[src/rtl/pwm_audio_pkg.sv]
// Shared definitions for the PWM audio transmit path and its receive-side demodulator.
package pwm_audio_pkg;

    localparam int PWM_PERIOD = 4095;
    localparam int SAMPLE_W   = 12;
    localparam int TOL        = 2;
    localparam int ERR_LIMIT  = 4;

    typedef logic [SAMPLE_W-1:0] sample_t;

    typedef enum logic {
        HUNT,
        TRACK
    } demod_state_t;

endpackage

[src/rtl/pwm_sync_edge.sv]
// Brings the asynchronous PWM pin into the clk domain and flags its rising edges.
module pwm_sync_edge (
    input  logic clk,
    input  logic rst,
    input  logic pwm_in,
    output logic s,
    output logic rise
);

    logic meta;
    logic s_d;

    // NOTE: sequential state uses non-blocking assignments only, so every flop samples pre-edge values.
    always_ff @(posedge clk) begin
        if (rst) begin
            meta <= 1'b0;
            s    <= 1'b0;
            s_d  <= 1'b0;
        end else begin
            meta <= pwm_in;
            s    <= meta;
            s_d  <= s;
        end
    end

    assign rise = s & ~s_d;

endmodule

[src/rtl/pwm_audio_demod.sv]
// Locks to the frame period of a 1-bit PWM audio stream and returns each frame's high-time
// as a sample over a valid/ready interface.
module pwm_audio_demod #(
    parameter int PWM_PERIOD = pwm_audio_pkg::PWM_PERIOD,
    parameter int SAMPLE_W   = pwm_audio_pkg::SAMPLE_W,
    parameter int TOL        = pwm_audio_pkg::TOL,
    parameter int ERR_LIMIT  = pwm_audio_pkg::ERR_LIMIT
) (
    input  logic                clk,
    input  logic                rst,
    input  logic                pwm_in,
    output logic [SAMPLE_W-1:0] sample,
    output logic                sample_valid,
    input  logic                sample_ready,
    output logic                locked,
    output logic                period_err,
    output logic                overrun,
    input  logic                overrun_clr
);

    import pwm_audio_pkg::*;

    localparam int                  ERR_W    = $clog2(ERR_LIMIT + 1);
    localparam logic [SAMPLE_W-1:0] PERIOD_V = SAMPLE_W'(PWM_PERIOD);

    demod_state_t        state;
    logic [SAMPLE_W-1:0] win_len;
    logic [SAMPLE_W-1:0] hi_cnt;
    logic [ERR_W-1:0]    err_run;
    logic                s;
    logic                rise;
    logic                boundary;
    logic                off_tol;
    logic                slot_free;

    pwm_sync_edge u_sync (
        .clk    (clk),
        .rst    (rst),
        .pwm_in (pwm_in),
        .s      (s),
        .rise   (rise)
    );

    // A rise landing exactly on a full window closes one frame, not two.
    assign boundary  = rise | (win_len == PERIOD_V);
    assign off_tol   = (int'(win_len) < PWM_PERIOD - TOL) || (int'(win_len) > PWM_PERIOD + TOL);
    assign slot_free = ~sample_valid | sample_ready;

    always_ff @(posedge clk) begin
        if (rst) begin
            state        <= HUNT;
            win_len      <= '0;
            hi_cnt       <= '0;
            err_run      <= '0;
            sample       <= '0;
            sample_valid <= 1'b0;
            locked       <= 1'b0;
            period_err   <= 1'b0;
            overrun      <= 1'b0;
        end else begin
            period_err <= 1'b0;

            if (overrun_clr) begin
                overrun <= 1'b0;
            end
            if (sample_valid && sample_ready) begin
                sample_valid <= 1'b0;
            end

            if (boundary) begin
                win_len <= SAMPLE_W'(1);
                hi_cnt  <= SAMPLE_W'(s);
            end else begin
                win_len <= win_len + SAMPLE_W'(1);
                hi_cnt  <= hi_cnt + SAMPLE_W'(s);
            end

            if (boundary) begin
                case (state)
                    HUNT: begin
                        state   <= TRACK;
                        locked  <= 1'b1;
                        err_run <= '0;
                    end
                    TRACK: begin
                        // A full slot keeps its value; the newer frame is the one dropped.
                        if (slot_free) begin
                            sample       <= hi_cnt;
                            sample_valid <= 1'b1;
                        end else begin
                            overrun <= 1'b1;
                        end

                        if (rise && off_tol) begin
                            period_err <= 1'b1;
                            if (err_run == ERR_W'(ERR_LIMIT - 1)) begin
                                state   <= HUNT;
                                locked  <= 1'b0;
                                err_run <= '0;
                            end else begin
                                err_run <= err_run + ERR_W'(1);
                            end
                        end else begin
                            err_run <= '0;
                        end
                    end
                    default: begin
                        state  <= HUNT;
                        locked <= 1'b0;
                    end
                endcase
            end
        end
    end

endmodule

[config.mk]
export PLATFORM = ihp-sg13g2
export DESIGN_NAME = pwm_audio_demod
export DESIGN_NICKNAME = d
export VERILOG_FILES = /design/src/rtl/pwm_audio_pkg.sv /design/src/rtl/pwm_sync_edge.sv /design/src/rtl/pwm_audio_demod.sv
export SDC_FILE = /design/constraint.sdc
export NUM_CORES = 1
export LEC_CHECK = 0
export BUFFER_PORTS_ARGS = -buffer_cell sg13g2_buf_2
export CORE_MARGIN = 22
export CORE_UTILIZATION = 45
export DETAILED_ROUTE_END_ITERATION = 10
export PLACE_DENSITY_LB_ADDON = 0.25
export SYNTH_ARGS = -nofsm -noshare
export SYNTH_HDL_FRONTEND = slang
export SYNTH_SLANG_ARGS = --single-unit
[constraint.sdc]
create_clock -name clk -period 1.3 [get_ports clk]
set_input_delay 0.195 -clock clk [delete_from_list [all_inputs] [get_ports clk]]
set_output_delay 0.195 -clock clk [all_outputs]
set_load 0.02 [all_outputs]
==> results of run 1 <==
[registers in the layout, indices dropped and copies added (netlist names)]
register / flops
overrun: 1
state: 1
sample: 12
sample_valid: 1
u_sync.meta: 1
u_sync.s_d: 1
hi_cnt: 12
period_err: 1
u_sync.s: 1
err_run: 3
locked: 1
win_len: 12
[metrics by stage]
step                      setup WS, ns  total power, uW  instance area (um^2)  instances
after detailed placement       0.08023             2082                  4656        295
after floorplan                 0.1025             2076                  4463        261
after CTS                      0.06788             2636                  4792        305
after global routing          0.002100             2701                  4803        306
after global placement         0.09937             2080                  4656        295
final                          0.08917             2611                  4803        306
[power breakdown]
group / internal, uW / switching (uW) / total, uW
sequential: 1970 / 7.90 / 1980
combinational: 28.2 / 52.2 / 80.5
clock: 257 / 296 / 553
[synth_stat cells (all sizes together)]
| library cell | instances | area (um^2) |
|---|---|---|
| a21o | 1 | 12.70 |
| a21oi | 5 | 45.36 |
| a22oi | 1 | 10.85 |
| and2 | 2 | 18.14 |
| and4 | 3 | 43.55 |
| buf | 9 | 174.2 |
| dfrbpq | 47 | 2302 |
| inv | 7 | 38.10 |
| mux2 | 13 | 239.5 |
| nand2 | 8 | 58.06 |
| nand2b | 1 | 9.072 |
| nand3 | 9 | 81.65 |
| nand3b | 1 | 12.70 |
| nand4 | 8 | 87.09 |
| nor2 | 30 | 217.7 |
| nor2b | 28 | 254.0 |
| nor3 | 7 | 63.50 |
| nor4 | 4 | 43.55 |
| o21ai | 4 | 36.29 |
| or3 | 2 | 25.40 |
| or4 | 2 | 29.03 |
| tiehi | 1 | 7.258 |
| xnor2 | 9 | 130.6 |
| xor2 | 13 | 188.7 |
[layer usage]
| layer | GRT usage (%) | wire length (um) | vias to the layer above |
|---|---|---|---|
| Metal1 | - | - | 896 |
| Metal3 | 6.715 | 2413 | 16 |
| Metal4 | 0 | 51 | 0 |
| Metal2 | 10.77 | 3071 | 638 |
| Metal5 | 0 | 0 | - |
[path summary, 6_finish.rpt]
check,cells past startpoint,end,slack [ns],startpoint
worst max-delay path,5,sample[5]$_SDFFE_PP0P_,0.09,win_len[10]$_SDFF_PP0_
worst min-delay path,2,u_sync.meta$_SDFF_PP0_,0.12,pwm_in
worst max register to register,5,sample[5]$_SDFFE_PP0P_,0.09,win_len[10]$_SDFF_PP0_
worst min register to register,1,u_sync.s$_SDFF_PP0_,0.25,u_sync.meta$_SDFF_PP0_
[logic make-up after synthesis]
group | after synthesis
AO/OA/AOI/OAI | 11
XOR/XNOR | 22
buffers and inverters | 16
flip-flops | 47
multiplexers | 13
other | 1
AND/OR/NAND/NOR | 105
[repair_timing]
| action | in CTS | in global routing |
|---|---|---|
| resized for setup | 0 | 2 |
| setup buffers | 0 | 1 |
| endpoints found under the setup margin | 0 | 23 |
[area by class of cell]
| cell class | instances | area share [%] |
|---|---|---|
| multi-input cells | 151 | 33.51 |
| clock inverters | 1 | 0.1133 |
| inverters | 7 | 0.7934 |
| tie cells | 47 | 7.102 |
| repair buffers | 44 | 7.820 |
| clock buffers | 9 | 2.720 |
| flip-flops and latches | 47 | 47.94 |
[worst max-delay path: stages, from the launching register on]
cell and delay [ns]:
dfrbpq_1 0.21, nand4_1 0.15, or4_1 0.22, a22oi_1 0.20, buf_8 0.15, mux2_2 0.17
==> metrics.yaml, run 1 <==
synth:
  ys_warn_count: 1
  synth_cell_types: 27
  yosys.area_share.simple_pct: 22.85
  yosysSeqAreaShare_pct: 55.76
  synthesis.area_um2: 4130
  syn_inst: 215
  avgSynthCellArea_um2: 19.21
  synth_comb_area_leader: "simple AND/OR/NAND/NOR gates"
  synth_compound_gate_area_share_pct: 2.547
  ys_seq_elements: 47
  synth_xor_area_share_pct: 7.733
  synthMuxAreaShare_pct: 5.800
final_layout:
  areaGrowthSynthToFinish_pct: 16.30
  final_nets: 312
  drive_gt1_share_pct: 11.44
  utilization_pct: 53.21
  fill_cells: 519
  n_antenna_cell: 0
  seqCellArea_um2: 2302
  multi_input_area_um2: 1609
  final_cell_mix: "47 x dfrbpq_1, 47 x tiehi, 30 x nor2_1, 28 x nor2b_1, 22 x buf_2"
floorplanning:
  io_pins: 21
  die_w_um: 139.8
  taps: 0
  core_um2: 9027
  start_util_pct: 45.75
  rows: 25
  die-height_um: 139.8
  die_area_um2: 19540
power_and_ir_drop:
  ir_worst_vdd_mv: 2.612
  power.density_nw_per_um2: 543.7
  leakagePower_uw: 0.2804
clock_tree:
  clkSinkCount: 47
  clkTransAtPathRegs_ns: 0.04
  cts_tree: "done"
  numCtsBuffers: 9
  cts_root_buf: "buf_4"
  htree_levels: 3
  cts_hold_buf: 0
  clkLatencyLatePin_ns: 0.23
  cts_buffer_depth: 2
critical_path:
  path_class: "reg -> reg"
  required_ns: 1.42
  worstPathArrival_ns: 1.33
  crit_path_end_kind: "register"
  worstPathMaxFanout: 8
  setup.worst_path.start_class: "register"
timing:
  setup_tns_ns: 0
  hold_viol_final: 0
  period_minus_slack_ns: 1.211
  fin_crit_sh_pct: 93.14
  drv_fanout: 0
  drv_slew: 0
  setup_viol: 0
  worst_slew_pin_slew_ns: 0.2775
  relSlewSlack_pct: 88.93
  whs_ns: 0.1213
  skew_ns: 0.005208
  rsz0062_at_grt: "no"
  max_freq_mhz: 825.9
global_route:
  grt_pass1_wl_um: 9252
  grt_antenna_before_repair: 0
  grt_overflow: 0
  grt_max_degree: 9
  track_usage_pct: 4.251
  grt_pass1_vias: 1652
outcome:
  status: "completed"
detailed_routing:
  ant_nets: 0
  vias_per_cell: 5.065
  drt_iter0_markers: 61
  drt_wl_total_um: 5536
  route.detailed.drc: 0
  wl_per_cell_um: 18.09
  vias: 1550
  dr.pass1.iters: 4
placement:
  port-buffer-count: 20
  place.gp.congestion: 0.5135
  post-dp-hpwl_um: 4326
min_path:
  holdCritPathClass: "in -> reg"
job:
  maxCapViolCount: 0
Note: power is estimated with default switching activity, not from simulation.
==> run 2: changes to the inputs <==
--- a/config.mk
+++ b/config.mk
@@ -9,6 +9,7 @@
 export CORE_MARGIN = 22
 export CORE_UTILIZATION = 45
 export DETAILED_ROUTE_END_ITERATION = 10
+export GPL_TIMING_DRIVEN = 0
 export PLACE_DENSITY_LB_ADDON = 0.25
 export SYNTH_ARGS = -nofsm -noshare
 export SYNTH_HDL_FRONTEND = slang
==> constraint.sdc (replaced) <==
create_clock -name clk -period 1.3 [get_ports clk]
set_input_delay 0.065 -clock clk [delete_from_list [all_inputs] [get_ports clk]]
set_output_delay 0.065 -clock clk [all_outputs]
set_load 0.02 [all_outputs]
==> run 2 against run 1 <==
Compared with the run above: first-iteration DRC count rose by 23%; clock skew about the same; routed wire length is 7.0% higher; fmax is 3.1% lower; register-to-register slack got worse by 0.04 ns; clock power shrank 0.9%; final cell count grew 2.0%; sequential share of layout area shrank 1.8 points; total power grew 0.85%; die area unchanged.
==> metrics.yaml, run 2 (synthesis results as in run 1) <==
floorplanning:
  die_w_um: 139.8  # unchanged
  start_util_pct: 45.75  # unchanged
  core_um2: 9027  # unchanged
  die-height_um: 139.8  # unchanged
  taps: 0  # unchanged
  rows: 25  # unchanged
  io_pins: 21  # unchanged
  die_area_um2: 19540  # unchanged
detailed_routing:
  dr.pass1.iters: 4  # unchanged
  route.detailed.drc: 0  # unchanged
  wl_per_cell_um: 18.98  # was 18.09 um
  drt_wl_total_um: 5921  # was 5536 um
  vias_per_cell: 5.112  # was 5.065
  drt_iter0_markers: 75  # was 61
  ant_nets: 0  # unchanged
  vias: 1595  # was 1550
placement:
  place.gp.congestion: 0.5079  # was 0.5135
  port-buffer-count: 19  # was 20
  post-dp-hpwl_um: 4399  # was 4326 um
critical_path:
  worstPathArrival_ns: 1.36  # was 1.33 ns
  path_class: "reg -> reg"  # unchanged
  crit_path_end_kind: "register"  # unchanged
  worstPathMaxFanout: 8  # unchanged
  setup.worst_path.start_class: "register"  # unchanged
  required_ns: 1.41  # was 1.42 ns
global_route:
  grt_overflow: 0  # unchanged
  track_usage_pct: 4.194  # was 4.251%
  grt_pass1_wl_um: 9151  # was 9252 um
  grt_max_degree: 9  # unchanged
  grt_pass1_vias: 1595  # was 1652
  grt_antenna_before_repair: 0  # unchanged
timing:
  drv_slew: 0  # unchanged
  hold_viol_final: 0  # unchanged
  relSlewSlack_pct: 88.58  # was 88.93%
  fin_crit_sh_pct: 96.11  # was 93.14%
  whs_ns: 0.04307  # was 0.1213 ns
  skew_ns: 0.005691  # was 0.005208 ns
  rsz0062_at_grt: "yes"  # was no
  max_freq_mhz: 800.4  # was 825.9 MHz
  worst_slew_pin_slew_ns: 0.2862  # was 0.2775 ns
  period_minus_slack_ns: 1.249  # was 1.211 ns
  setup_viol: 0  # unchanged
  drv_fanout: 0  # unchanged
min_path:
  holdCritPathClass: "in -> reg"  # unchanged
clock_tree:
  cts_buffer_depth: 2  # unchanged
  clkSinkCount: 47  # unchanged
  numCtsBuffers: 9  # unchanged
  cts_root_buf: "buf_4"  # unchanged
  htree_levels: 3  # unchanged
  clkTransAtPathRegs_ns: 0.04  # about the same
  cts_tree: "done"  # unchanged
  clkLatencyLatePin_ns: 0.22  # was 0.23 ns
final_layout:
  seqCellArea_um2: 2317  # was 2302 um^2
  fill_cells: 513  # was 519
  multi_input_area_um2: 1615  # was 1609 um^2
  areaGrowthSynthToFinish_pct: 21.62  # was 16.30%
  drive_gt1_share_pct: 15.38  # was 11.44%
  n_antenna_cell: 0  # unchanged
  layout_commonest_cell: "tiehi"
  final_nets: 318  # was 312
  largestRegisters: "hi_cnt: 12 flops, sample: 12 flops, win_len: 12 flops"  # unchanged
  final_cell_mix: "47 x tiehi, 39 x dfrbpq_1, 30 x nor2_1, 28 x nor2b_1, 22 x buf_2"  # was 47 x dfrbpq_1, 47 x tiehi, 30 x nor2_1, 28 x nor2b_1, 22 x buf_2
power_and_ir_drop:
  ir_worst_vdd_mv: 3.266  # was 2.612 mV
  finalPower_uw: 2634  # was 2611 uW
  power.density_nw_per_um2: 524.4  # was 543.7 nW/um^2
  leakagePower_uw: 0.2701  # was 0.2804 uW
outcome:
  status: "completed"  # unchanged
job:
  maxCapViolCount: 0  # unchanged
[run 2: power by group]
| part | internal (uW) | switching [uW] |
|---|---|---|
| registers | 1970 | 12.4 |
| clock network | 257 | 292 |
| logic | 46.6 | 53.2 |
[run 2: final cells by class]
type	instances	area share [%]
Buffer	9	3.468
Multi-Input combinational cell	151	32.15
Timing Repair Buffer	41	7.984
Clock buffer	9	2.601
Sequential cell	47	46.13
Inverter	7	0.7587
Clock inverter	1	0.1084
Tie cell	47	6.792
[run 2: metrics by stage]
step | setup WS, ns | instances | cell area [um^2] | TNS [ns] | utilization, %
6_report | 0.05055 | 312 | 5022 | 0 | 55.64
2_1_floorplan | 0.1025 | 261 | 4463 | 0 | -
5_1_grt | -0.04179 | 312 | 5022 | -0.3557 | 55.64
3_3_place_gp | -0.1048 | 280 | 4636 | -1.315 | 51.36
3_5_place_dp | -0.3435 | 287 | 4687 | -6.457 | 51.92
4_1_cts | 0.02817 | 308 | 4952 | 0 | 54.85
[run 2: critical path, cell delays in order, from the launching register on]
cell and delay (ns):
dfrbpq_2 0.20, nand4_1 0.11, buf_2 0.10, or4_1 0.21, a22oi_1 0.15, buf_8 0.13, buf_16 0.07, mux2_1 0.15
[run 2: repair_timing]
action	in CTS	in global routing
hold buffers	1	0
hold endpoints to repair	1	0
setup buffers	10	4
pin swaps	5	5
setup endpoints to repair	32	28
gates resized for setup	12	5
[run 2: layer usage]
metal / part of all wire [%] / global-route usage, % / wire (um) / up-vias
Metal1: - / - / - / 905
Metal2: 56 / 11.16 / 3342 / 667
Metal3: 41 / 6.226 / 2454 / 23
Metal4: 2.1 / 0 / 124 / 0
Metal5: 0 / 0 / 0 / -
[run 2: path summary, 6_finish.rpt]
path	startpoint	end	slack [ns]	depth (start not counted)
setup / recovery	win_len[6]$_SDFF_PP0_	sample[9]$_SDFFE_PP0P_	0.05	7
hold / removal	overrun_clr	overrun$_SDFF_PP0_	0.04	3
setup reg to reg	win_len[6]$_SDFF_PP0_	sample[9]$_SDFFE_PP0P_	0.05	7
hold reg to reg	u_sync.meta$_SDFF_PP0_	u_sync.s$_SDFF_PP0_	0.27	1
==> run 3: changes to the inputs <==
--- a/config.mk
+++ b/config.mk
@@ -5,6 +5,7 @@
 export SDC_FILE = /design/constraint.sdc
 export NUM_CORES = 1
 export LEC_CHECK = 0
+export ABC_AREA = 1
 export BUFFER_PORTS_ARGS = -buffer_cell sg13g2_buf_2
 export CORE_MARGIN = 22
 export CORE_UTILIZATION = 45
==> run 3 against run 2 <==
Compared with the run above: the flow now finishes with violations (setup timing); largest power group unchanged; largest cell class unchanged; first-iteration DRC count up 2.7%; die area down 4.4%; combinational power barely moved; critical path type unchanged; worst hold slack worse by 0.0035 ns; total power increased by 0.46%; highest routed layer unchanged; clock-buffer cell count unchanged; final cell count is 6.4% higher; flip-flop and latch count is the same; non-clock buffer count grew 3; clock skew shrank 0.00099 ns; sequential power barely moved; clock power grew 2%.
==> metrics.yaml, run 3 <==
floorplanning:
  start_util_pct: 46.20  # was 45.75%
  die-height_um: 136.7  # was 139.8 um
  die_w_um: 136.7  # was 139.8 um
  io_pins: 21  # unchanged
  core_um2: 8361  # was 9027 um^2
  taps: 0  # unchanged
  die_area_um2: 18670  # was 19540 um^2
  rows: 24  # was 25
detailed_routing:
  vias_per_cell: 5.102  # was 5.112
  ant_nets: 0  # unchanged
  drt_wl_total_um: 6245  # was 5921 um
  wl_per_cell_um: 18.81  # was 18.98 um
  vias: 1694  # was 1595
  drt_iter0_markers: 77  # was 75
  dr.pass1.iters: 4  # unchanged
  route.detailed.drc: 0  # unchanged
synth:
  avgSynthCellArea_um2: 16.87  # was 19.21 um^2
  ys_warn_count: 1  # unchanged
  yosysSeqAreaShare_pct: 59.61  # was 55.76%
  synth_compound_gate_area_share_pct: 3.053  # was 2.547%
  synth_top_cell_area_share_pct: 59.61  # was 55.76%
  ys.flop_type: "dfrbpq_1"  # unchanged
  synthesis.area_um2: 3863  # was 4130 um^2
  synth_top_cells_by_area: "dfrbpq_1 60%, nor2_1 10%, nor3_1 6.6%"  # was dfrbpq_1 56%, nor2b_1 6.2%, nor2_1 5.3%
  yosysMostFrequentCell: "nor2_1"  # was dfrbpq_1
  synthMuxAreaShare_pct: 0  # was 5.800%
  synth_comb_area_leader: "simple AND/OR/NAND/NOR gates"  # unchanged
  yosys.area_share.simple_pct: 31.56  # was 22.85%
  synth_cell_types: 24  # was 27
  yosys.area.top_type: "dfrbpq_1"  # unchanged
  syn_inst: 229  # was 215
  synth_xor_area_share_pct: 0  # was 7.733%
  synthTopCellsByCount: "54 x nor2_1, 47 x dfrbpq_1, 28 x nor3_1"  # was 47 x dfrbpq_1, 30 x nor2_1, 28 x nor2b_1
  ys_seq_elements: 47  # unchanged
critical_path:
  cp-startpoint: "win_len[7]$_SDFF_PP0_"  # was win_len[6]$_SDFF_PP0_
  setup.worst_path.start_class: "register"  # unchanged
  slowest_stage: "nand4_1"  # was or4_1
  worstPathArrival_ns: 1.42  # was 1.36 ns
  endpoint: "sample[2]$_SDFFE_PP0P_"  # was sample[9]$_SDFFE_PP0P_
  max_stage_delay_ns: 0.21  # about the same
  reg2reg_to: "sample[2]$_SDFFE_PP0P_"  # was sample[9]$_SDFFE_PP0P_
  path_class: "reg -> reg"  # unchanged
  worstPathMaxFanout: 8  # unchanged
  reg2reg_from: "win_len[7]$_SDFF_PP0_"  # was win_len[6]$_SDFF_PP0_
  crit_path_end_kind: "register"  # unchanged
  required_ns: 1.41  # about the same
  reg2reg_depth: 10  # was 7
  rrSetupSlack_ns: -0.01  # was 0.05 ns
  cp_cell_sequence: "inv_2 > nor4_2 > nand4_1 > nand2b_2 > nand3_1 > buf_2 > buf_8 > buf_16 > nor2_2 > nor3_2"  # was nand4_1 > buf_2 > or4_1 > a22oi_1 > buf_8 > buf_16 > mux2_1
final_layout:
  largestRegisters: "hi_cnt: 12 flops, sample: 12 flops, win_len: 12 flops"  # unchanged
  areaGrowthSynthToFinish_pct: 27.29  # was 21.62%
  final_cell_area_um2: 4917  # was 5022 um^2
  final_nets: 338  # was 318
  layout_commonest_cell: "tiehi"  # unchanged
  n_antenna_cell: 0  # unchanged
  utilization_pct: 58.81  # was 55.64%
  drive_gt1_share_pct: 25.90  # was 15.38%
  final_cell_mix: "47 x tiehi, 41 x nor2_1, 39 x dfrbpq_1, 28 x nor3_1, 25 x buf_1"  # was 47 x tiehi, 39 x dfrbpq_1, 30 x nor2_1, 28 x nor2b_1, 22 x buf_2
clock_tree:
  cts_root_buf: "buf_4"  # unchanged
  clkTransAtPathRegs_ns: 0.05  # was 0.04 ns
  numCtsBuffers: 9  # unchanged
  cts_tree: "done"  # unchanged
  htree_levels: 3  # unchanged
  clkSinkCount: 47  # unchanged
  cts_buffer_depth: 2  # unchanged
  clkLatencyLatePin_ns: 0.23  # was 0.22 ns
power_and_ir_drop:
  seqPwrFrac_pct: 75.1  # was 75.4%
  cell_internal_pwr_uw: 2271  # was 2276 uW
  power.density_nw_per_um2: 538.1  # was 524.4 nW/um^2
  swShare_pct: 14.14  # was 13.56%
  p_clk_share_pct: 21.1  # was 20.8%
  finalPower_uw: 2646  # was 2634 uW
  p_sw_uw: 374.2  # was 357.3 uW
  combPwrFrac_pct: 3.8  # about the same
  leakagePower_uw: 0.2364  # was 0.2701 uW
  ir_worst_vdd_mv: 3.555  # was 3.266 mV
global_route:
  grt_max_degree: 9  # unchanged
  grt_pass1_vias: 1710  # was 1595
  grt_pass1_wl_um: 9957  # was 9151 um
  grt_overflow: 0  # unchanged
  grt_antenna_before_repair: 0  # unchanged
  track_usage_pct: 4.924  # was 4.194%
timing:
  fin_ws_ns: -0.01043  # was 0.05055 ns
  max_freq_mhz: 763.1  # was 800.4 MHz
  fin_crit_sh_pct: 100.8  # was 96.11%
  setup_tns_ns: -0.02014  # was 0 ns
  setup_viol: 3  # was 0
  worst_slew_pin_slew_ns: 0.2508  # was 0.2862 ns
  drv_slew: 0  # unchanged
  drv_fanout: 0  # unchanged
  period_minus_slack_ns: 1.310  # was 1.249 ns
  skew_ns: 0.004703  # was 0.005691 ns
  rsz0062_at_grt: "yes"  # unchanged
  relSlewSlack_pct: 90.00  # was 88.58%
  hold_viol_final: 0  # unchanged
min_path:
  holdCritPathClass: "in -> reg"  # unchanged
outcome:
  violations: "setup timing"
  status: "finished, violations left"  # was completed
job:
  maxCapViolCount: 0  # unchanged
placement:
  place.gp.congestion: 0.4531  # was 0.5079
  port-buffer-count: 19  # unchanged
  dp_slack_ns: -0.3073  # was -0.3435 ns
  dpl_cell_area_um2: 4413  # was 4687 um^2
  post-dp-hpwl_um: 4492  # was 4399 um
-- run 3: cell count changes in the layout (fill, tap and decap cells not counted), moves of 6 or more --
cell     delta
nor2_1     +11
nor2b_1    -25
nor3_2     +11
xnor2_1     -9
xor2_1     -13
inv_1      +16
nor2_2     +16
mux2_1     -11
nor3_1     +22
a21oi_1     +6
-- run 3: cell type report --
type | count | area (um^2)
Clock buffer | 9 | 130.6
Timing Repair Buffer | 47 | 473.6
Inverter | 28 | 161.5
Multi-Input combinational cell | 147 | 1404
Sequential cell | 47 | 2317
Tie cell | 47 | 341.1
Buffer | 6 | 83.46
Clock inverter | 1 | 5.443
Fill cell | 457 | 3444
-- run 3: per-stage QoR --
stage	hold slack [ns]	std cells
finish	0.03954	332
global placement	0.2183	294
CTS	0.02770	323
global route	0.01781	332
floorplan	0.1551	275
detailed placement	0.2194	300
-- run 3: how the worst min path moves through the flow --
stage	startpoint	endpoint	slack (ns)	depth (start not counted)
5_1_grt	overrun_clr	overrun$_SDFF_PP0_	0.02	3
6_report	overrun_clr	overrun$_SDFF_PP0_	0.04	3
3_3_place_gp	pwm_in	u_sync.meta$_SDFF_PP0_	0.22	2
2_1_floorplan	pwm_in	u_sync.meta$_SDFF_PP0_	0.16	1
3_5_place_dp	pwm_in	u_sync.meta$_SDFF_PP0_	0.22	2
4_1_cts	overrun_clr	overrun$_SDFF_PP0_	0.03	3
-- run 3: power groups by stage --
stage               registers (uW)  clock network [uW]  logic, uW
floorplan                     2010                   0       52.1
global placement              2010                   0       74.4
detailed placement            2010                   0       80.0
CTS                           1980                 590       88.0
global route                  1980                 640        112
finish                        1990                 559       99.8
-- run 3: routing by layer --
metal   global-route usage, %  share of wire, %  wire (um)
Metal5                      0                 0          0
Metal2                  13.26                58       3626
Metal4                      0               1.0         63
Metal3                  7.218                41       2554
-- run 3: critical path: cells and delay by family (launching register included) --
family	cells	cell delay (ns)
simple gates	6	0.66
buf+inv	4	0.32
flops	1	0.20
-- run 3: timing repair --
action                                  CTS  global route
pin swaps                                13            12
hold endpoints to repair                  1             0
hold buffers                              1             0
endpoints found under the setup margin   27            26
setup buffers                            12            10
resized for setup                        26            18
gates cloned                              0             0
-- run 3: cell families (layout without fill, tap and decap cells) --
| group | after synthesis | count (layout) |
|---|---|---|
| other | 1 | 47 |
| flip-flops | 47 | 47 |
| buffers and inverters | 34 | 91 |
| AO/OA/AOI/OAI | 13 | 13 |
| AND/OR/NAND/NOR | 134 | 134 |
